**src/rtl/node_serdes_mac.sv**
```systemverilog
// node_serdes_mac
// End-node MAC/PHY sitting between a node's frame-queue/send controller and
// one port of the L2 switch. One instance per node.
//
// TX: a 16-bit frame offered with a 1-cycle frame_tx_valid pulse is latched
//     and sent MSB-first on tx_bit, followed by IFG_CYCLES forced-idle cycles.
//     Requests that arrive while busy are dropped and counted.
// RX: rx_bit is scanned for the 4-bit SFD. The 12 bits after it are
//     collected and filtered on DST (own address, broadcast, or promiscuous).
//     Accepted frames are presented on rx_frame with a 1-cycle valid pulse.
//
// Ports:
//   FPGA_CLK        clock
//   sys_rst         asynchronous active-high reset
//   tx_frame[15:0]  {SFD, DST, SRC, PAYLOAD}, sampled only when accepted
//   frame_tx_valid  1-cycle transmit request
//   tx_busy         high while serializing or in the inter-frame gap
//   tx_bit          serial line to the switch, idles at 0
//   rx_bit          serial line from the switch
//   rx_frame[15:0]  last accepted frame, held until the next accept
//   frame_rx_valid  1-cycle pulse per accepted frame
//   rx_ok_cnt       accepted frames (saturating)
//   rx_drop_cnt     frames rejected by the address filter (saturating)
//   tx_reject_cnt   transmit requests ignored while busy (saturating)
module node_serdes_mac #(
    parameter logic [3:0] MAC_ADDRESS = 4'hA,
    parameter logic [3:0] SFD         = 4'b0101,
    parameter logic [3:0] BCAST_ADDR  = 4'hF,
    parameter int         IFG_CYCLES  = 4,
    parameter bit         PROMISC     = 1'b0
) (
    input  logic        FPGA_CLK,
    input  logic        sys_rst,
    input  logic [15:0] tx_frame,
    input  logic        frame_tx_valid,
    output logic        tx_busy,
    output logic        tx_bit,
    input  logic        rx_bit,
    output logic [15:0] rx_frame,
    output logic        frame_rx_valid,
    output logic [7:0]  rx_ok_cnt,
    output logic [7:0]  rx_drop_cnt,
    output logic [7:0]  tx_reject_cnt
);

    localparam logic [1:0] TX_IDLE  = 2'd0;
    localparam logic [1:0] TX_SHIFT = 2'd1;
    localparam logic [1:0] TX_IFG   = 2'd2;

    localparam logic [0:0] RX_HUNT    = 1'b0;
    localparam logic [0:0] RX_COLLECT = 1'b1;

    localparam logic [3:0] IFG_LAST = 4'(IFG_CYCLES - 1);

    // ------------------------------------------------------------------
    // TX path
    // ------------------------------------------------------------------
    logic [1:0]  tx_state_reg, tx_state_next;
    logic [14:0] tx_shift_reg, tx_shift_next;   // bits still to send, MSB next
    logic [3:0]  tx_cnt_reg,   tx_cnt_next;     // SHIFT: bits left after current; IFG: cycles left after current
    logic        tx_bit_reg,   tx_bit_next;
    logic        tx_ready;
    logic        tx_reject;

    // A new frame may be taken in idle, or on the edge that ends the last gap cycle.
    assign tx_ready = (tx_state_reg == TX_IDLE) ||
                      ((tx_state_reg == TX_IFG) && (tx_cnt_reg == 4'd0));

    always_comb begin
        tx_state_next = tx_state_reg;
        tx_shift_next = tx_shift_reg;
        tx_cnt_next   = tx_cnt_reg;
        tx_bit_next   = tx_bit_reg;
        tx_reject     = 1'b0;

        case (tx_state_reg)
            TX_SHIFT: begin
                if (tx_cnt_reg == 4'd0) begin
                    tx_state_next = TX_IFG;
                    tx_cnt_next   = IFG_LAST;
                    tx_bit_next   = 1'b0;
                end else begin
                    tx_bit_next   = tx_shift_reg[14];
                    tx_shift_next = {tx_shift_reg[13:0], 1'b0};
                    tx_cnt_next   = tx_cnt_reg - 4'd1;
                end
            end
            TX_IFG: begin
                tx_bit_next = 1'b0;
                if (tx_cnt_reg == 4'd0) begin
                    tx_state_next = TX_IDLE;
                end else begin
                    tx_cnt_next = tx_cnt_reg - 4'd1;
                end
            end
            default: begin
                tx_state_next = TX_IDLE;
                tx_bit_next   = 1'b0;
            end
        endcase

        // The first bit goes straight into the output register so it is on
        // the line in the cycle right after the accepting edge.
        if (frame_tx_valid) begin
            if (tx_ready) begin
                tx_state_next = TX_SHIFT;
                tx_bit_next   = tx_frame[15];
                tx_shift_next = tx_frame[14:0];
                tx_cnt_next   = 4'd15;
            end else begin
                tx_reject = 1'b1;
            end
        end
    end

    always_ff @(posedge FPGA_CLK or posedge sys_rst) begin
        if (sys_rst) begin
            tx_state_reg <= TX_IDLE;
            tx_shift_reg <= '0;
            tx_cnt_reg   <= '0;
            tx_bit_reg   <= 1'b0;
        end else begin
            tx_state_reg <= tx_state_next;
            tx_shift_reg <= tx_shift_next;
            tx_cnt_reg   <= tx_cnt_next;
            tx_bit_reg   <= tx_bit_next;
        end
    end

    assign tx_bit  = tx_bit_reg;
    assign tx_busy = (tx_state_reg != TX_IDLE);

    // ------------------------------------------------------------------
    // RX path
    // ------------------------------------------------------------------
    logic [0:0]  rx_state_reg, rx_state_next;
    logic [2:0]  rx_window_reg, rx_window_next;  // previous three line bits; the fourth is rx_bit itself
    logic [10:0] rx_data_reg,   rx_data_next;
    logic [3:0]  rx_cnt_reg,    rx_cnt_next;
    logic [15:0] rx_frame_reg,  rx_frame_next;
    logic        rx_valid_reg,  rx_valid_next;
    logic [15:0] rx_word;
    logic        rx_addr_match;
    logic        rx_ok_inc;
    logic        rx_drop_inc;

    // Complete frame as it stands on the edge that samples the 12th data bit.
    assign rx_word       = {SFD, rx_data_reg, rx_bit};
    assign rx_addr_match = PROMISC ||
                           (rx_word[11:8] == MAC_ADDRESS) ||
                           (rx_word[11:8] == BCAST_ADDR);

    always_comb begin
        rx_state_next  = rx_state_reg;
        rx_window_next = rx_window_reg;
        rx_data_next   = rx_data_reg;
        rx_cnt_next    = rx_cnt_reg;
        rx_frame_next  = rx_frame_reg;
        rx_valid_next  = 1'b0;
        rx_ok_inc      = 1'b0;
        rx_drop_inc    = 1'b0;

        case (rx_state_reg)
            RX_COLLECT: begin
                rx_data_next = {rx_data_reg[9:0], rx_bit};
                rx_cnt_next  = rx_cnt_reg + 4'd1;
                if (rx_cnt_reg == 4'd11) begin
                    if (rx_addr_match) begin
                        rx_frame_next = rx_word;
                        rx_valid_next = 1'b1;
                        rx_ok_inc     = 1'b1;
                    end else begin
                        rx_drop_inc   = 1'b1;
                    end
                    // Window restarts empty so no frame bit can contribute to the next SFD.
                    rx_state_next  = RX_HUNT;
                    rx_window_next = '0;
                    rx_cnt_next    = 4'd0;
                end
            end
            default: begin
                rx_window_next = {rx_window_reg[1:0], rx_bit};
                if ({rx_window_reg, rx_bit} == SFD) begin
                    rx_state_next  = RX_COLLECT;
                    rx_cnt_next    = 4'd0;
                    rx_window_next = '0;
                end
            end
        endcase
    end

    always_ff @(posedge FPGA_CLK or posedge sys_rst) begin
        if (sys_rst) begin
            rx_state_reg  <= RX_HUNT;
            rx_window_reg <= '0;
            rx_data_reg   <= '0;
            rx_cnt_reg    <= '0;
            rx_frame_reg  <= '0;
            rx_valid_reg  <= 1'b0;
        end else begin
            rx_state_reg  <= rx_state_next;
            rx_window_reg <= rx_window_next;
            rx_data_reg   <= rx_data_next;
            rx_cnt_reg    <= rx_cnt_next;
            rx_frame_reg  <= rx_frame_next;
            rx_valid_reg  <= rx_valid_next;
        end
    end

    assign rx_frame       = rx_frame_reg;
    assign frame_rx_valid = rx_valid_reg;

    // ------------------------------------------------------------------
    // Saturating statistics counters: [0] rx ok, [1] rx drop, [2] tx reject
    // ------------------------------------------------------------------
    logic [2:0]  stat_inc;
    logic [23:0] stat_flat;

    assign stat_inc = {tx_reject, rx_drop_inc, rx_ok_inc};

    generate
        for (genvar gi = 0; gi < 3; gi++) begin : g_stat
            logic [7:0] stat_cnt_reg;

            always_ff @(posedge FPGA_CLK or posedge sys_rst) begin
                if (sys_rst) begin
                    stat_cnt_reg <= 8'd0;
                end else if (stat_inc[gi] && (stat_cnt_reg != 8'hFF)) begin
                    stat_cnt_reg <= stat_cnt_reg + 8'd1;
                end
            end

            assign stat_flat[gi*8 +: 8] = stat_cnt_reg;
        end
    endgenerate

    assign rx_ok_cnt     = stat_flat[7:0];
    assign rx_drop_cnt   = stat_flat[15:8];
    assign tx_reject_cnt = stat_flat[23:16];

endmodule

```
**config.mk**
```make
export PLATFORM = asap7
export DESIGN_NAME = node_serdes_mac
export DESIGN_NICKNAME = d
export VERILOG_FILES = /design/src/rtl/node_serdes_mac.sv
export SDC_FILE = /design/constraint.sdc
export NUM_CORES = 1
export LEC_CHECK = 0
export ABC_AREA = 1
export BUFFER_PORTS_ARGS = -buffer_cell BUFx2_ASAP7_75t_R
export CORE_MARGIN = 2
export CORE_UTILIZATION = 45
export CORNER = TC
export DETAILED_ROUTE_END_ITERATION = 8
export PLACE_DENSITY = 0.66
export SLEW_MARGIN = 20
export SYNTH_ARGS = -nofsm -noshare
export SYNTH_HDL_FRONTEND = slang
export SYNTH_SLANG_ARGS = --single-unit
```
**constraint.sdc**
```tcl
# times in ps, capacitances in fF
create_clock -name FPGA_CLK -period 600 [get_ports FPGA_CLK]
set_clock_uncertainty 10 [all_clocks]
set_input_delay 90 -clock FPGA_CLK [delete_from_list [all_inputs] [get_ports FPGA_CLK]]
set_output_delay 90 -clock FPGA_CLK [all_outputs]
set_load 0.5 [all_outputs]
```
**asap7_excerpts/config.mk**
```make
# Excerpt of asap7/config.mk
# The design's config.mk overrides what is set with ?=.
export DONT_USE_CELLS          = *x1p*_ASAP7* *xp*_ASAP7*
export DONT_USE_CELLS          += SDF* ICG*
export PLACE_DENSITY ?= 0.60
export MIN_ROUTING_LAYER       ?= M2
export MIN_CLK_ROUTING_LAYER   ?= M4
export MAX_ROUTING_LAYER       ?= M7
```
**asap7_excerpts/tech.lef**
```lef
# Excerpt of asap7/lef/asap7_tech_1x_201209.lef
LAYER M2
  TYPE ROUTING ;
  DIRECTION HORIZONTAL ;
  WIDTH 0.018 ;
  PITCH 0.045 0.036 ;
END M2
LAYER M3
  TYPE ROUTING ;
  DIRECTION VERTICAL ;
  PITCH 0.036 ;
  WIDTH 0.018 ;
END M3
LAYER M4
  TYPE ROUTING ;
  DIRECTION HORIZONTAL ;
  PITCH 0.048 ;
  WIDTH 0.024 ;
END M4
LAYER M5
  TYPE ROUTING ;
  DIRECTION VERTICAL ;
  PITCH 0.048 ;
  WIDTH 0.024 ;
END M5
LAYER M6
  TYPE ROUTING ;
  DIRECTION HORIZONTAL ;
  PITCH 0.064 ;
  WIDTH 0.032 ;
END M6
LAYER M7
  TYPE ROUTING ;
  DIRECTION VERTICAL ;
  PITCH 0.064 ;
  WIDTH 0.032 ;
  TYPE ROUTING ;
  DIRECTION VERTICAL ;
END M7
# Excerpt of asap7/lef/asap7sc7p5t_28_R_1x_220121a.lef
SITE asap7sc7p5t
  CLASS CORE ;
  SIZE 0.054 BY 0.270 ;
END asap7sc7p5t
```
**asap7_excerpts/setRC.tcl**
```tcl
# Excerpt of asap7/setRC.tcl
# Resistance in kohm and capacitance in fF, per um of wire. Final timing uses extracted values instead.
set_layer_rc -layer M2 -resistance 4.62311E-02 -capacitance 1.84542E-01
set_layer_rc -layer M3 -resistance 3.63251E-02 -capacitance 1.53955E-01
set_layer_rc -layer M4 -resistance 2.03083E-02 -capacitance 1.89434E-01
set_layer_rc -layer M5 -resistance 1.93005E-02 -capacitance 1.71593E-01
set_layer_rc -layer M6 -resistance 1.18619E-02 -capacitance 1.76146E-01
set_layer_rc -layer M7 -resistance 1.25311E-02 -capacitance 1.47030E-01
set_wire_rc -signal -resistance 3.23151E-02 -capacitance 1.73323E-01
set_wire_rc -clock -resistance 5.13971E-02 -capacitance 1.44549E-01
```
**asap7_excerpts/cells.lib**
```liberty
/* Parts of the Liberty data used for synthesis and timing (excerpt, values as in the source).
   Cells: for some kinds of gate, the type with the most total area after synthesis of run 1. Some
   cells of the worst setup path after layout of run 1 are included. Delay tables are given for some
   arcs of that path. Where several tables fit an arc's edges, the slowest sets its delay; tables
   that set no delay on this path are left out. The other tables are samples, cut to their first
   index points. Units and nominal conditions, the same in each file, are given once. Other cells,
   attributes and tables are omitted. */
/* asap7/lib/NLDM/asap7sc7p5t_AO_RVT_TT_nldm_211120.lib.gz */
library (asap7sc7p5t_AO_RVT_TT_nldm_211120) {
  delay_model : table_lookup;
  capacitive_load_unit (1,ff);
  leakage_power_unit : "1pW";
  time_unit : "1ps";
  voltage_unit : "1V";
  nom_temperature : 25;
  nom_voltage : 0.7;
  operating_conditions (PVT_0P7V_25C) {
    process : 1;
    temperature : 25;
    voltage : 0.7;
  }
  cell (AOI21x1_ASAP7_75t_R) {
    area : 0.11664;
    leakage_power () {
      value : 126.959;
    }
    pin (Y) {
      direction : output;
      function : "(!A1 * !B) + (!A2 * !B)";
      max_capacitance : 23.04;
    }
    pin (A1) {
      direction : input;
      capacitance : 1.11252;
    }
    pin (A2) {
      direction : input;
      capacitance : 0.963289;
    }
    pin (B) {
      direction : input;
      capacitance : 1.13437;
    }
  }
}
/* asap7/lib/NLDM/asap7sc7p5t_INVBUF_RVT_TT_nldm_220122.lib.gz */
library (asap7sc7p5t_INVBUF_RVT_TT_nldm_211120) {
  lu_table_template (delay_template_7x7_x1) {
    variable_1 : input_net_transition;
    variable_2 : total_output_net_capacitance;
  }
  cell (INVx1_ASAP7_75t_R) {
    area : 0.04374;
    pin (Y) {
      direction : output;
      function : "!A";
      max_capacitance : 46.08;
      timing () {
        related_pin : "A";
        timing_sense : negative_unate;
        timing_type : combinational;
        cell_rise (delay_template_7x7_x1) {
          index_1 ("5, 10, 20, 40, 80, 160, 320");
          index_2 ("0.72, 1.44, 2.88, 5.76, 11.52, 23.04, 46.08");
          values ( \
            "6.90715, 9.84125, 15.5755, 26.9756, 49.6911, 95.0852, 185.841", \
            "8.69936, 11.6159, 17.3129, 28.738, 51.4415, 96.774, 187.526", \
            "11.5932, 15.2686, 21.1646, 32.4575, 55.0418, 100.506, 191.151", \
            "15.6899, 20.6986, 28.2361, 39.9619, 62.513, 107.798, 198.791", \
            "21.0838, 28.1233, 38.7407, 54.3196, 77.9532, 123.03, 213.516", \
            "28.5652, 38.3047, 53.061, 74.7708, 106.1, 154.007, 243.749", \
            "38.8422, 52.0426, 72.259, 102.852, 146.785, 210.057, 305.864" \
          );
        }
      }
    }
    pin (A) {
      direction : input;
      capacitance : 0.619928;
    }
  }
}
/* asap7/lib/NLDM/asap7sc7p5t_OA_RVT_TT_nldm_211120.lib.gz */
library (asap7sc7p5t_OA_RVT_TT_nldm_211120) {
  lu_table_template (delay_template_7x7_x1) {
    variable_1 : input_net_transition;
    variable_2 : total_output_net_capacitance;
  }
  power_lut_template (power_template_7x7_x1) {
    variable_1 : input_transition_time;
    variable_2 : total_output_net_capacitance;
  }
  cell (OAI21x1_ASAP7_75t_R) {
    area : 0.11664;
    leakage_power () {
      value : 140.085;
    }
    pin (Y) {
      direction : output;
      function : "(!A1 * !A2) + (!B)";
      max_capacitance : 46.08;
      internal_power () {
        related_pin : "B";
        when : "(!A1 * A2)";
        rise_power (power_template_7x7_x1) {
          index_1 ("5, 10");
          index_2 ("0.72, 1.44, 2.88");
          values ( \
            "0.340016, 0.343668, 0.349536", \
            "0.330112, 0.336726, 0.33913" \
          );
        }
      }
    }
    pin (A1) {
      direction : input;
      capacitance : 1.1124;
    }
    pin (A2) {
      direction : input;
      capacitance : 0.952497;
    }
    pin (B) {
      direction : input;
      capacitance : 1.25069;
    }
  }
  cell (OAI22x1_ASAP7_75t_R) {
    area : 0.1458;
    pin (Y) {
      direction : output;
      function : "(!A1 * !A2) + (!B1 * !B2)";
      max_capacitance : 46.08;
      timing () {
        related_pin : "A1";
        timing_sense : negative_unate;
        timing_type : combinational;
        when : "(!A2 * B1 * !B2)";
        cell_fall (delay_template_7x7_x1) {
          index_1 ("5, 10, 20, 40, 80, 160, 320");
          index_2 ("0.72, 1.44, 2.88, 5.76, 11.52, 23.04, 46.08");
          values ( \
            "9.19687, 11.2976, 15.4449, 23.6663, 40.0168, 72.6783, 138.007", \
            "10.8092, 12.8843, 17.1478, 25.3179, 41.7469, 74.3917, 139.638", \
            "13.8562, 16.1883, 20.4102, 28.6245, 44.9483, 77.5319, 142.775", \
            "18.0855, 21.1571, 26.5099, 35.414, 51.7282, 84.1185, 149.094", \
            "23.6017, 27.703, 34.9682, 46.6114, 65.3452, 97.255, 162.856", \
            "30.658, 36.2672, 45.714, 61.7718, 86.6942, 124.972, 190.378", \
            "39.564, 47.1051, 59.9111, 80.8516, 114.836, 165.921, 244.199" \
          );
        }
      }
    }
    pin (A1) {
      direction : input;
      capacitance : 1.07027;
    }
    pin (A2) {
      direction : input;
      capacitance : 1.2082;
    }
    pin (B1) {
      direction : input;
      capacitance : 0.978748;
    }
    pin (B2) {
      direction : input;
      capacitance : 1.12179;
    }
  }
}
/* asap7/lib/NLDM/asap7sc7p5t_SEQ_RVT_TT_nldm_220123.lib */
library (asap7sc7p5t_SEQ_RVT_TT_nldm_220123) {
  lu_table_template (delay_template_7x7) {
    variable_1 : input_net_transition;
    variable_2 : total_output_net_capacitance;
  }
  power_lut_template (passive_power_template_7x1) {
    variable_1 : input_transition_time;
  }
  cell (DFFASRHQNx1_ASAP7_75t_R) {
    area : 0.37908;
    leakage_power () {
      value : 288.555;
    }
    pin (QN) {
      direction : output;
      function : "IQN";
      max_capacitance : 46.08;
      timing () {
        related_pin : "CLK";
        timing_sense : non_unate;
        timing_type : rising_edge;
        cell_fall (delay_template_7x7) {
          index_1 ("5, 10, 20, 40, 80, 160, 320");
          index_2 ("0.72, 1.44, 2.88, 5.76, 11.52, 23.04, 46.08");
          values ( \
            "52.3163, 58.133, 67.2161, 80.6453, 102.26, 141.037, 216.121", \
            "54.0278, 59.8579, 68.9454, 82.3745, 103.994, 142.767, 217.848", \
            "57.3852, 63.2169, 72.3062, 85.7377, 107.359, 146.133, 221.215", \
            "63.0432, 68.8819, 77.9739, 91.4094, 113.046, 151.79, 226.828", \
            "71.2421, 77.1001, 86.1947, 99.6339, 121.274, 160.028, 235.072", \
            "82.509, 88.3227, 97.4044, 110.844, 132.466, 171.227, 246.26", \
            "97.6352, 103.419, 112.47, 125.896, 147.549, 186.348, 261.403" \
          );
        }
      }
    }
    pin (CLK) {
      direction : input;
      capacitance : 0.462899;
      internal_power () {
        when : "(!D * !RESETN * !SETN * !QN)";
        rise_power (passive_power_template_7x1) {
          index_1 ("5, 10, 20");
          values ( \
            "0.267014, 0.264108, 0.259228" \
          );
        }
      }
    }
    pin (D) {
      direction : input;
      capacitance : 0.561679;
    }
    pin (RESETN) {
      direction : input;
      capacitance : 0.73979;
    }
    pin (SETN) {
      direction : input;
      capacitance : 1.07945;
    }
    ff (IQN,IQNN) {
      clear : "!SETN";
      clocked_on : "CLK";
      next_state : "!D";
      preset : "!RESETN";
    }
  }
}
/* asap7/lib/NLDM/asap7sc7p5t_SIMPLE_RVT_TT_nldm_211120.lib.gz */
library (asap7sc7p5t_SIMPLE_RVT_TT_nldm_211120) {
  cell (NAND2x1_ASAP7_75t_R) {
    area : 0.08748;
    leakage_power () {
      value : 91.2355;
    }
    pin (Y) {
      direction : output;
      function : "(!A) + (!B)";
      max_capacitance : 46.08;
    }
    pin (A) {
      direction : input;
      capacitance : 0.990183;
    }
    pin (B) {
      direction : input;
      capacitance : 0.990331;
    }
  }
  cell (NOR2x1_ASAP7_75t_R) {
    area : 0.08748;
    leakage_power () {
      value : 82.0628;
    }
    pin (Y) {
      direction : output;
      function : "(!A * !B)";
      max_capacitance : 46.08;
    }
    pin (A) {
      direction : input;
      capacitance : 1.00136;
    }
    pin (B) {
      direction : input;
      capacitance : 1.01718;
    }
  }
}
```
## Word-level counts from Yosys, hierarchy flattened

Cells that the tools add are included.

- Add/sub/neg operators: 5
- Equal/unequal tests: 10
- Mux-type cells: 35
- Reductions and logical operators: 11

Operators by type and width:

| cell | count |
|---|---|
| 15-bit 2-to-1 mux | 4 |
| 4-bit 2-to-1 mux | 7 |
| 8-bit by 1-bit adder with 8-bit output (second input constant) | 3 |
| 8-bit != test (second input constant) | 3 |
| 1-bit 2-to-1 mux | 15 |
| 4-bit == test (second input constant) | 3 |
| 3-bit 2-to-1 mux | 3 |
| 2-bit 2-to-1 mux | 4 |
| 4-bit case mux with 2 select lines | 1 |
| 4-bit by 1-bit adder with 4-bit output (second input constant) | 1 |
| 4-bit by 3-bit == test with 1-bit output (second input constant) | 1 |
| 1-bit logical AND | 4 |
| 4-bit logical NOT | 1 |
| 2-bit case mux with 2 select lines | 1 |
| 2-bit nonzero test | 2 |
| 4-bit by 1-bit subtractor with 4-bit output (second input constant) | 1 |
| 3-bit AND reduction | 1 |
| 2-bit by 1-bit == test with 1-bit output (second input constant) | 1 |
| 2-bit == test (second input constant) | 1 |
| 2-bit logical NOT | 1 |
| 1-bit logical OR | 2 |
| 2-bit by 1-bit != test with 1-bit output (second input constant) | 1 |

- Register bits: 79
- Bits of input ports: 20
- Output and inout port bits: 43

## Logic depth before layout (Yosys ltp)

Gate-level depths: netlist of run 1.

- Depth after elaboration: 6
- Gate-level depth with buffers: 9
- Gate-level depth less buffers: 7

## Worst setup path before layout of run 1

OpenSTA, ideal clock, no wires.

- Path type: flip-flop to flip-flop
- Start: register tx_cnt_reg[0]
- End: register g_stat[2].stat_cnt_reg[0] (netlist: tx_reject_cnt[0])
- Setup time: 19.0 ps
- Arrival: 244.4 ps
- Required time: 571.0 ps
- Setup slack: 326.6 ps
- Cell stages (with the launch flop): 6
- Buffers on the path: 0
- Clock period less this slack: 273.4 ps
- Cells stage by stage: DFFASRHQNx1 NAND2x2 OAI21x1 AOI21x1 OAI21x1 XOR2x2

- Longest elaborated chain between the ends: 6

Ends and longest elaborated chain:

| item | line | source |
|---|---|---|
| from (decl) | 60 | `logic [3:0] tx_cnt_reg, tx_cnt_next;` |
| from (signal assigned) | 125 | `tx_cnt_reg <= tx_cnt_next;` |
| 4-bit logical NOT | 67 | `((tx_state_reg == TX_IFG) && (tx_cnt_reg == 4'd0));` |
| 1-bit logical AND | 67 |  |
| 1-bit logical OR | 66 | `assign tx_ready = (tx_state_reg == TX_IDLE) \|\|` |
| 1-bit 2-to-1 mux | 105 | `if (tx_ready) begin` |
| 1-bit 2-to-1 mux | 104 | `if (frame_tx_valid) begin` |
| 1-bit logical AND | 228 | `end else if (stat_inc[gi] && (stat_cnt_reg != 8'hFF)) begin` |
| to (signal assigned) | 229 | `stat_cnt_reg <= stat_cnt_reg + 8'd1;` |
| to (decl) | 223 | `logic [7:0] stat_cnt_reg;` |

No other way between the ends.
A chain may end at the register's enable or synchronous reset.

## Worst setup path in the final report of run 1

- Start: register rx_state_reg
- End: register rx_cnt_reg[2]

- Longest elaborated chain between the ends: 1

Ends and longest elaborated chain:

| item | line | source |
|---|---|---|
| from (decl) | 136 | `logic [0:0] rx_state_reg, rx_state_next;` |
| from (signal assigned) | 201 | `rx_state_reg <= rx_state_next;` |
| 4-bit 2-to-1 mux / 2-bit nonzero test (equally long branches) | -- |  |
| to (signal assigned) | 204 | `rx_cnt_reg <= rx_cnt_next;` |
| to (decl) | 139 | `logic [3:0] rx_cnt_reg, rx_cnt_next;` |

Several ways; a longest one is shown, not always the timed one.

## Cells and area after synthesis of run 1, for the excerpt's cell types

Instances and area:

| cell type | count | total area (um2) |
|---|---|---|
| DFFASRHQNx1 | 79 | 29.947 |
| OAI21x1 | 56 | 6.532 |
| NOR2x1 | 48 | 4.199 |
| NAND2x1 | 36 | 3.149 |
| AOI21x1 | 25 | 2.916 |
| INVx1 | 61 | 2.668 |
| OAI22x1 | 6 | 0.875 |
| types not in the excerpt (26) | 95 | 12.058 |
| total | 406 | 62.344 |

## Slew, load and delay along the final worst setup path of run 1

Extracted parasitics: loads include the wires, and delays are computed at the effective capacitance, not at the whole load.

- Path type: flip-flop to flip-flop
- Clock arrival at the launching flip-flop: 63.3 ps

Arcs:

| cell type | arc | edge in and out | wire delay to the input (ps) | input slew (ps) | fanout | output load (fF) | cell delay (ps) | output arrival (ps) |
|---|---|---|---|---|---|---|---|---|
| DFFASRHQNx1 | CLK to QN | rise to fall | 0.0 | 24.0 | 17 | 16.45 | 124.3 | 187.6 |
| INVx1 | A to Y | fall to rise | 0.8 | 131.0 | 15 | 16.21 | 113.9 | 302.3 |
| NOR2x1 | A to Y | rise to fall | 2.3 | 167.0 | 5 | 3.62 | 56.6 | 361.1 |
| INVx1 | A to Y | fall to rise | 0.1 | 62.7 | 3 | 3.60 | 37.5 | 398.7 |
| OAI22x1 | A1 to Y | rise to fall | 0.3 | 46.5 | 1 | 0.75 | 19.1 | 418.1 |

- Arrival: 418.2 ps
- Required time: 645.8 ps
- Setup slack: 227.6 ps

==> results of run 1 <==
==> worst max-delay path, stage by stage, from the launching register on <==
cell and delay, ps:
DFFASRHQNx1_ASAP7_75t_R 124, INVx1_ASAP7_75t_R 114, NOR2x1_ASAP7_75t_R 57, INVx1_ASAP7_75t_R 38, OAI22x1_ASAP7_75t_R 19
==> synth_stat cells (2+ instances only) <==
library cell             number
AND2x2_ASAP7_75t_R            9
AO21x1_ASAP7_75t_R           11
NOR2x1_ASAP7_75t_R           48
NAND3x1_ASAP7_75t_R           8
NOR2x2_ASAP7_75t_R            2
BUFx4f_ASAP7_75t_R            3
AOI21x1_ASAP7_75t_R          25
NAND2x1_ASAP7_75t_R          36
NAND2x2_ASAP7_75t_R           5
OAI22x1_ASAP7_75t_R           6
OA21x2_ASAP7_75t_R           10
OAI21x1_ASAP7_75t_R          56
NOR3x1_ASAP7_75t_R            4
BUFx2_ASAP7_75t_R             6
NAND3x2_ASAP7_75t_R           2
DFFASRHQNx1_ASAP7_75t_R      79
INVx1_ASAP7_75t_R            61
INVx4_ASAP7_75t_R             2
XOR2x2_ASAP7_75t_R           18
XNOR2x2_ASAP7_75t_R           2
==> metrics by stage <==
stage	utilization, %	total power (W)	cells	area (µm²)
floorplan	-	0.000530	485	65.8
global placement	52.6	0.000566	620	71.5
detailed placement	52.6	0.000571	620	71.5
CTS	53.7	0.000664	635	73.1
global route	53.7	0.000690	635	73.1
finish	53.7	0.000658	635	73.1
==> area by class of cell <==
| cell class | instances | area, µm² | share of cell area (%) |
|---|---|---|---|
| clock inverters | 3 | 0.219 | 0.299 |
| repair buffers | 61 | 4.46 | 6.11 |
| well taps | 86 | 2.51 | 3.43 |
| flip-flops and latches | 79 | 29.9 | 41.0 |
| inverters | 65 | 3.02 | 4.13 |
| multi-input cells | 248 | 28.0 | 38.4 |
| tie cells | 81 | 3.54 | 4.85 |
| clock buffers | 12 | 1.34 | 1.84 |
==> power groups by stage <==
stage	sequential, W	combinational (W)	clock (W)
floorplan	0.000274	0.000257	0
global placement	0.000288	0.000278	0
detailed placement	0.000289	0.000282	0
CTS	0.000285	0.000283	0.0000961
global route	0.000290	0.000298	0.000102
finish	0.000284	0.000279	0.0000941
==> per-layer routing <==
| metal | part of all wire [%] | up-vias | track usage [%] |
|---|---|---|---|
| M1 | - | 1472 | - |
| M2 | 40 | 2153 | 12.5 |
| M3 | 48 | 143 | 10.7 |
| M4 | 6.8 | 47 | 1.87 |
| M5 | 4.5 | 0 | 2.28 |
| M6 | 0 | 0 | 0 |
| M7 | 0 | - | 0 |
==> kinds of logic (layout without fill, tap and decap cells) <==
family | count (synthesis) | count (layout)
AO/OA/AOI/OAI | 110 | 110
XOR/XNOR | 20 | 20
buffers and inverters | 77 | 141
flip-flops | 79 | 79
other | 2 | 81
AND/OR/NAND/NOR | 118 | 118
==> final timing paths <==
path	startpoint	end	slack [ps]	depth (start not counted)
worst max-delay path	rx_state_reg	rx_cnt_reg[2]	228	4
max in group asynchronous	sys_rst	rx_cnt_reg[1]	411	3
worst min register to register	rx_frame[12]	rx_frame[12]	46	1
min in group asynchronous	sys_rst	tx_bit	36	2
worst min-delay path	tx_frame[0]	tx_shift_reg[0]	33	3
worst max register to register	rx_state_reg	rx_cnt_reg[2]	228	4
==> results by group, run 1 <==
Status
  • Outcome: complete, no violations

Drt
  • Post-DR wirelength/cell: 1.70 µm
  • Via density: 6.01
  • Vias: 3,815
  • Total Routed Length: 1.08 mm
  • Remaining DRCs: 0
  • Count of TritonRoute iterations in the first routing pass: 2
  • DRT M2 WL: 436 µm
  • Remaining number of nets flagged by the antenna check after routing: 0
  • Starting DRT DRC Count: 97
  • M4 routed WL: 73 µm
  • Routed length on M3: 520 µm

STA
  • Share of the clock period used by the worst path: 62.1%
  • Min setup slack post-route: 228 ps
  • Post-route setup TNS: 0 ps
  • Hold Worst Slack: 33.3 ps
  • Slew of the pin with the lowest slew margin: 183 ps
  • Time the worst path needs with I/O delays and setup: 372 ps
  • Slew HR: 42.7%
  • Final setup violation count: 0
  • Unrepaired setup endpoints after global routing: no
  • Max-slew violation count: 0
  • Maximum achievable frequency: 2690 MHz
  • Count of endpoints failing hold in the final timing report: 0

Layout
  • Final-layout fill cell count: 753
  • Ratio of cells with drive above 1 in the final layout: 23.9%
  • Area added between synthesis and finish: 17.2%
  • Max FFs per register: 15
  • Most frequent cells in the layout: DFFASRHQNx1_ASAP7_75t_R, TIEHIx1_ASAP7_75t_R, BUFx2_ASAP7_75t_R
  • Final-stage net count: 565
  • Diode count: 0

Clocking
  • Post-CTS setup repair buffer count: 0
  • Post-CTS resize count: 0
  • Total clock buffers created by CTS: 9
  • Root buffer cell: BUFx4_ASAP7_75t_R
  • Max Root-Sink Buffers: 2
  • Clock-pin slew reported for the worst setup and hold paths after clock tree synthesis: 24 ps
  • Skew-Pair Late Insertion Delay: 63 ps
  • Number of levels the H-tree was split into: 3
  • CTS tree: done
  • CTS sink count: 79
  • CTS hold repair buffers: 0

Power
  • Net switching power figure: 0.000275 W
  • Clock share of power: 14.3%
  • Sequential share of power: 43.2%
  • Worst vdd ir: 2.76 mV
  • Cell area power density: 9000 nW/µm²
  • Fraction of power consumed by combinational cells: 42.5%
  • P_int: 0.000383 W
  • Leakage: 47.1 nW
  • Switching power share of the total: 41.8%

Synth
  • Number of distinct library cells after synthesis: 33
  • Portion of the post-synthesis area used by sequential elements: 48.0%
  • Async S/R FF share, synth: 100%
  • Area of the mapped netlist: 62.3 µm²
  • Total of flip-flops plus latches after synthesis: 79
  • Synthesized netlist cell count: 406
  • Cell accounting for the most synthesized area: DFFASRHQNx1_ASAP7_75t_R
  • Most area-consuming cells after synthesis: DFFASRHQNx1_ASAP7_75t_R, OAI21x1_ASAP7_75t_R, NOR2x1_ASAP7_75t_R, NAND2x1_ASAP7_75t_R, AOI21x1_ASAP7_75t_R
  • Parity-gate share of the synthesized area counting xor and xnor cells: 5.14%
  • Warnings from Yosys: 1
  • Post-synthesis adder-cell area fraction: 0%
  • Primary flip-flop cell chosen by synthesis mapping: DFFASRHQNx1_ASAP7_75t_R
  • Proportion of netlist area held by the largest area contributor: 48.0%
  • Average cell area after synthesis: 0.154 µm²
  • Area fraction in and, or, nand and nor cells after synthesis: 19.6%
  • Largest family of logic cells by synthesized area: compound AO/OA/AOI/OAI gates
  • Post-synthesis compound-gate area fraction: 20.2%

Placement
  • Detailed placer's ending HPWL: 812 µm
  • Worst slack after detailed placement: 233 ps
  • Number of input and output port buffers inserted: 60
  • Final GP Congestion: 0.530

Floorplan
  • Effective utilization at floorplan: 45.8%
  • Width of the die: 15.8 µm
  • Number of cell rows: 43
  • Number of top-level design ports: 63
  • Core region area: 136 µm²
  • Full die area: 249 µm²
  • Chip Height: 15.8 µm

Global route
  • First-pass GRT wire length: 1.80 mm
  • Vias in the first global route: 3,685
  • Pin count of the biggest net entering global routing: 57
  • Congestion Overflow GR: 0
  • Global router's overall resource usage: 5.56%

Setup path
  • Worst Path Arrival: 418 ps
  • Capturing element type of the critical path: register
  • Startpoint-to-endpoint class of the critical path: register to register
  • Startpoint Class: register
  • CP required: 646 ps
  • Largest driver fanout on the critical path: 17

Run
  • Max Cap Violations: 0

Worst hold path
  • Min-Delay Path Class: primary input to register
(Power assumes the default switching activity.)
==> run 2, diff against run 1 <==
ABC_AREA = 0   (was 1)
PLACE_DENSITY = 0.69   (was 0.66)
clock period = 340 ps   (was 600 ps; I/O delays follow)
==> run 2 against run 1 <==
Global-route usage shrank 0.13 points. Non-clock buffer count grew 23. Combinational power grew 83%. Sequential power grew 80%. Final cell count shrank 3.6%. Hold slack lost 31 ps. Routed wire length shrank 7.1%. Utilization grew 3.4 points. Clock-buffer cell count grew 3. First-iteration DRC count shrank 6.2%. Critical path type unchanged. Critical endpoint is now rx_ok_cnt[6]. Largest cell class unchanged. Largest power group unchanged.
==> results by group, run 2 <==
STA
  • Maximum achievable frequency: 3160 MHz (+18%)
  • Post-route setup TNS: 0 ps (unchanged)
  • Slew HR: 64.9% (+22 points)
  • Count of endpoints failing hold in the final timing report: 0 (unchanged)
  • Share of the clock period used by the worst path: 93.0% (+31 points)
  • Slew of the pin with the lowest slew margin: 112 ps (-70.9 ps)
  • Unrepaired setup endpoints after global routing: no
  • Max-slew violation count: 0 (unchanged)
  • Min setup slack post-route: 23.9 ps (-204 ps)
  • Time the worst path needs with I/O delays and setup: 316 ps (-56.2 ps)
  • Final setup violation count: 0 (unchanged)

Global route
  • Pin count of the biggest net entering global routing: 62 (+8.8%)
  • Vias in the first global route: 3,370 (-8.5%)
  • First-pass GRT wire length: 1.65 mm (-8.5%)
  • Congestion Overflow GR: 0 (unchanged)
  • Global router's overall resource usage: 5.43% (-0.13 points)

Power
  • Clock share of power: 15.7% (+1.4 points)
  • Switching power share of the total: 34.5% (-7.3 points)
  • Worst vdd ir: 8.02 mV (+190%)
  • Net switching power figure: 0.000419 W (+52%)
  • Fraction of power consumed by combinational cells: 42.2% (-0.3 points)
  • Leakage: 45.6 nW (-3.1%)
  • Sequential share of power: 42.2% (-1.0 points)
  • Total power of the final layout: 0.00121 W (+84%)
  • Cell area power density: 17,800 nW/µm² (+97%)
  • P_int: 0.000794 W (+110%)

Clocking
  • Root buffer cell: BUFx4_ASAP7_75t_R
  • CTS sink count: 79 (unchanged)
  • Max Root-Sink Buffers: 2 (unchanged)
  • Skew-Pair Late Insertion Delay: 63 ps (about the same)
  • Clock-pin slew reported for the worst setup and hold paths after clock tree synthesis: 21 ps (-3 ps)
  • Number of levels the H-tree was split into: 3 (unchanged)
  • Post-CTS setup repair buffer count: 0 (unchanged)
  • Total clock buffers created by CTS: 9 (unchanged)
  • Post-CTS resize count: 0 (unchanged)
  • CTS tree: done
  • CTS hold repair buffers: 17 (+17)

Placement
  • Worst slack after detailed placement: 30.8 ps (-202 ps)
  • Final GP Congestion: 0.527 (-0.57%)
  • Placed cells: 579 (-6.6%)
  • Detailed placer's ending HPWL: 749 µm (-7.8%)
  • Number of input and output port buffers inserted: 60 (unchanged)

Layout
  • Area occupied by multi-input gates: 21.2 µm² (-24%)
  • Most frequent cells in the layout: BUFx2_ASAP7_75t_R, DFFASRHQNx1_ASAP7_75t_R, TIEHIx1_ASAP7_75t_R
  • Final-layout fill cell count: 647 (-14%)
  • Area added between synthesis and finish: 22.3%
  • Register Area: 29.9 µm² (unchanged)
  • Diode count: 0 (unchanged)
  • Post-layout utilization of the core: 57.1% (+3.4 points)
  • Final standard cell count with taps included and fillers excluded: 612 (-3.6%)
  • Max FFs per register: 15 (unchanged)
  • Final-stage net count: 547 (-3.2%)
  • Ratio of cells with drive above 1 in the final layout: 33.3% (+9.4 points)

Synth
  • Number of distinct library cells after synthesis: 37 (+12%)
  • Async S/R FF share, synth: 100% (unchanged)
  • Portion of the post-synthesis area used by sequential elements: 53.6% (+5.6 points)
  • Cell accounting for the most synthesized area: DFFASRHQNx1_ASAP7_75t_R
  • Most repeated cell in the gate-level netlist after synthesis: DFFASRHQNx1_ASAP7_75t_R
  • Synthesized netlist cell count: 370 (-8.9%)
  • Area of the mapped netlist: 55.9 µm² (-10%)
  • Total of flip-flops plus latches after synthesis: 79 (unchanged)
  • Primary flip-flop cell chosen by synthesis mapping: DFFASRHQNx1_ASAP7_75t_R
  • Warnings from Yosys: 1 (unchanged)
  • Most area-consuming cells after synthesis: DFFASRHQNx1_ASAP7_75t_R, INVx1_ASAP7_75t_R, NAND2x1_ASAP7_75t_R, OA211x2_ASAP7_75t_R, AO21x1_ASAP7_75t_R
  • Commonest cells post-synth: DFFASRHQNx1_ASAP7_75t_R, INVx1_ASAP7_75t_R, NAND2x1_ASAP7_75t_R
  • Average cell area after synthesis: 0.151 µm² (-1.7%)
  • Proportion of netlist area held by the largest area contributor: 53.6% (+5.6 points)

Setup path
  • Worst Path Arrival: 361 ps (-57 ps)
  • Worst path top cell family by delay: simple AND/OR/NAND/NOR gates
  • Biggest cell delay along the critical path: 73 ps (-52 ps)
  • Capturing element type of the critical path: register
  • Startpoint-to-endpoint class of the critical path: register to register
  • Largest driver fanout on the critical path: 19 (+2)
  • Cells traversed along the worst timing path: INVx2 -> OR5x2 -> OR2x6 -> INVx2 -> AND5x1 -> AOI21x1
  • Slowest cell on the critical path: DFFASRHQNx1_ASAP7_75t_R
  • Startpoint Class: register
  • Most frequent CP cell: INVx2_ASAP7_75t_R
  • CP required: 385 ps (-261 ps)
  • CP Buf/Inv Count: 2 (unchanged)

Drt
  • Vias: 3,682 (-3.5%)
  • Via density: 6.02 (+0.14%)
  • Remaining DRCs: 0 (unchanged)
  • Count of TritonRoute iterations in the first routing pass: 4 (+2)
  • Starting DRT DRC Count: 91 (-6.2%)
  • Remaining number of nets flagged by the antenna check after routing: 0 (unchanged)
  • Post-DR wirelength/cell: 1.64 µm (-3.6%)
  • Total Routed Length: 1.00 mm (-7.1%)

Floorplan
  • Chip Height: 15.1 µm (-4.0%)
  • Number of top-level design ports: 63 (unchanged)
  • Effective utilization at floorplan: 46.7% (+0.89 points)
  • Number of cell rows: 40 (-7.0%)
  • Width of the die: 15.1 µm (-4.0%)
  • Core region area: 120 µm² (-12%)
  • Full die area: 229 µm² (-7.8%)

Status
  • Outcome: complete, no violations

Worst hold path
  • Min-Delay Path Class: primary input to register

Run
  • Max Cap Violations: 0 (unchanged)
[run 2: per-stage QoR]
step	cell area, µm²	hold slack (ps)
6_report	68.3	2.16
5_1_grt	68.3	1.01
4_1_cts	68.3	0.973
3_5_place_dp	65.2	45.8
3_3_place_gp	65.2	46.8
2_1_floorplan	59.3	43.7
[run 2: final timing paths]
| path | startpoint | end | slack [ps] | depth (start not counted) |
|---|---|---|---|---|
| min in group asynchronous | sys_rst | tx_shift_reg[2] | 11 | 3 |
| worst max register to register | rx_cnt_reg[2] | rx_ok_cnt[6] | 24 | 6 |
| worst min register to register | rx_frame[11] | rx_frame[11] | 46 | 1 |
| worst max-delay path | rx_cnt_reg[2] | rx_ok_cnt[6] | 24 | 6 |
| worst min-delay path | rx_bit | rx_window_reg[0] | 2 | 3 |
| max in group asynchronous | sys_rst | rx_drop_cnt[5] | 209 | 4 |
[run 2: cell families (layout without fill, tap and decap cells)]
logic type / count (synthesis) / count (layout) / share of synthesized area, %
buf+inv: 87 / 170 / 8.30
flops: 79 / 79 / 53.6
other cells: 2 / 81 / 0.157
simple gates: 104 / 104 / 17.4
xor+xnor: 15 / 15 / 4.36
compound gates: 83 / 83 / 16.2
[run 2: cell type report]
cell class	instances	area share [%]
Inverter	70	4.55
Tie cell	81	5.19
Clock inverter	1	0.107
Timing Repair Buffer	84	9.20
Clock buffer	15	2.71
Sequential cell	79	43.8
Multi-Input combinational cell	202	31.0
Tap cell	80	3.41
[run 2: worst reg2reg max path: cells and delay by family, from the launching register on]
family / cells / stage delay [ps]
AND/OR/NAND/NOR: 3 / 164
flip-flops: 1 / 73
buffers and inverters: 2 / 52
AO/OA/AOI/OAI: 1 / 11
[run 2: routing by layer]
layer | share of wire (%) | routed length (µm) | global-route usage, % | up-vias
M7 | 0 | 0 | 0 | -
M5 | 3.8 | 38 | 2.02 | 0
M2 | 42 | 420 | 13.2 | 2049
M4 | 8.4 | 84 | 2.28 | 40
M6 | 0 | 0 | 0 | 0
M1 | - | - | - | 1424
M3 | 46 | 458 | 9.45 | 169
[run 2: power by group through the flow]
stage | sequential, W | clock, W | combinational (W)
floorplan | 0.000506 | 0 | 0.000427
global placement | 0.000517 | 0 | 0.000504
detailed placement | 0.000519 | 0 | 0.000511
CTS | 0.000512 | 0.000194 | 0.000516
global route | 0.000520 | 0.000201 | 0.000543
finish | 0.000511 | 0.000190 | 0.000511
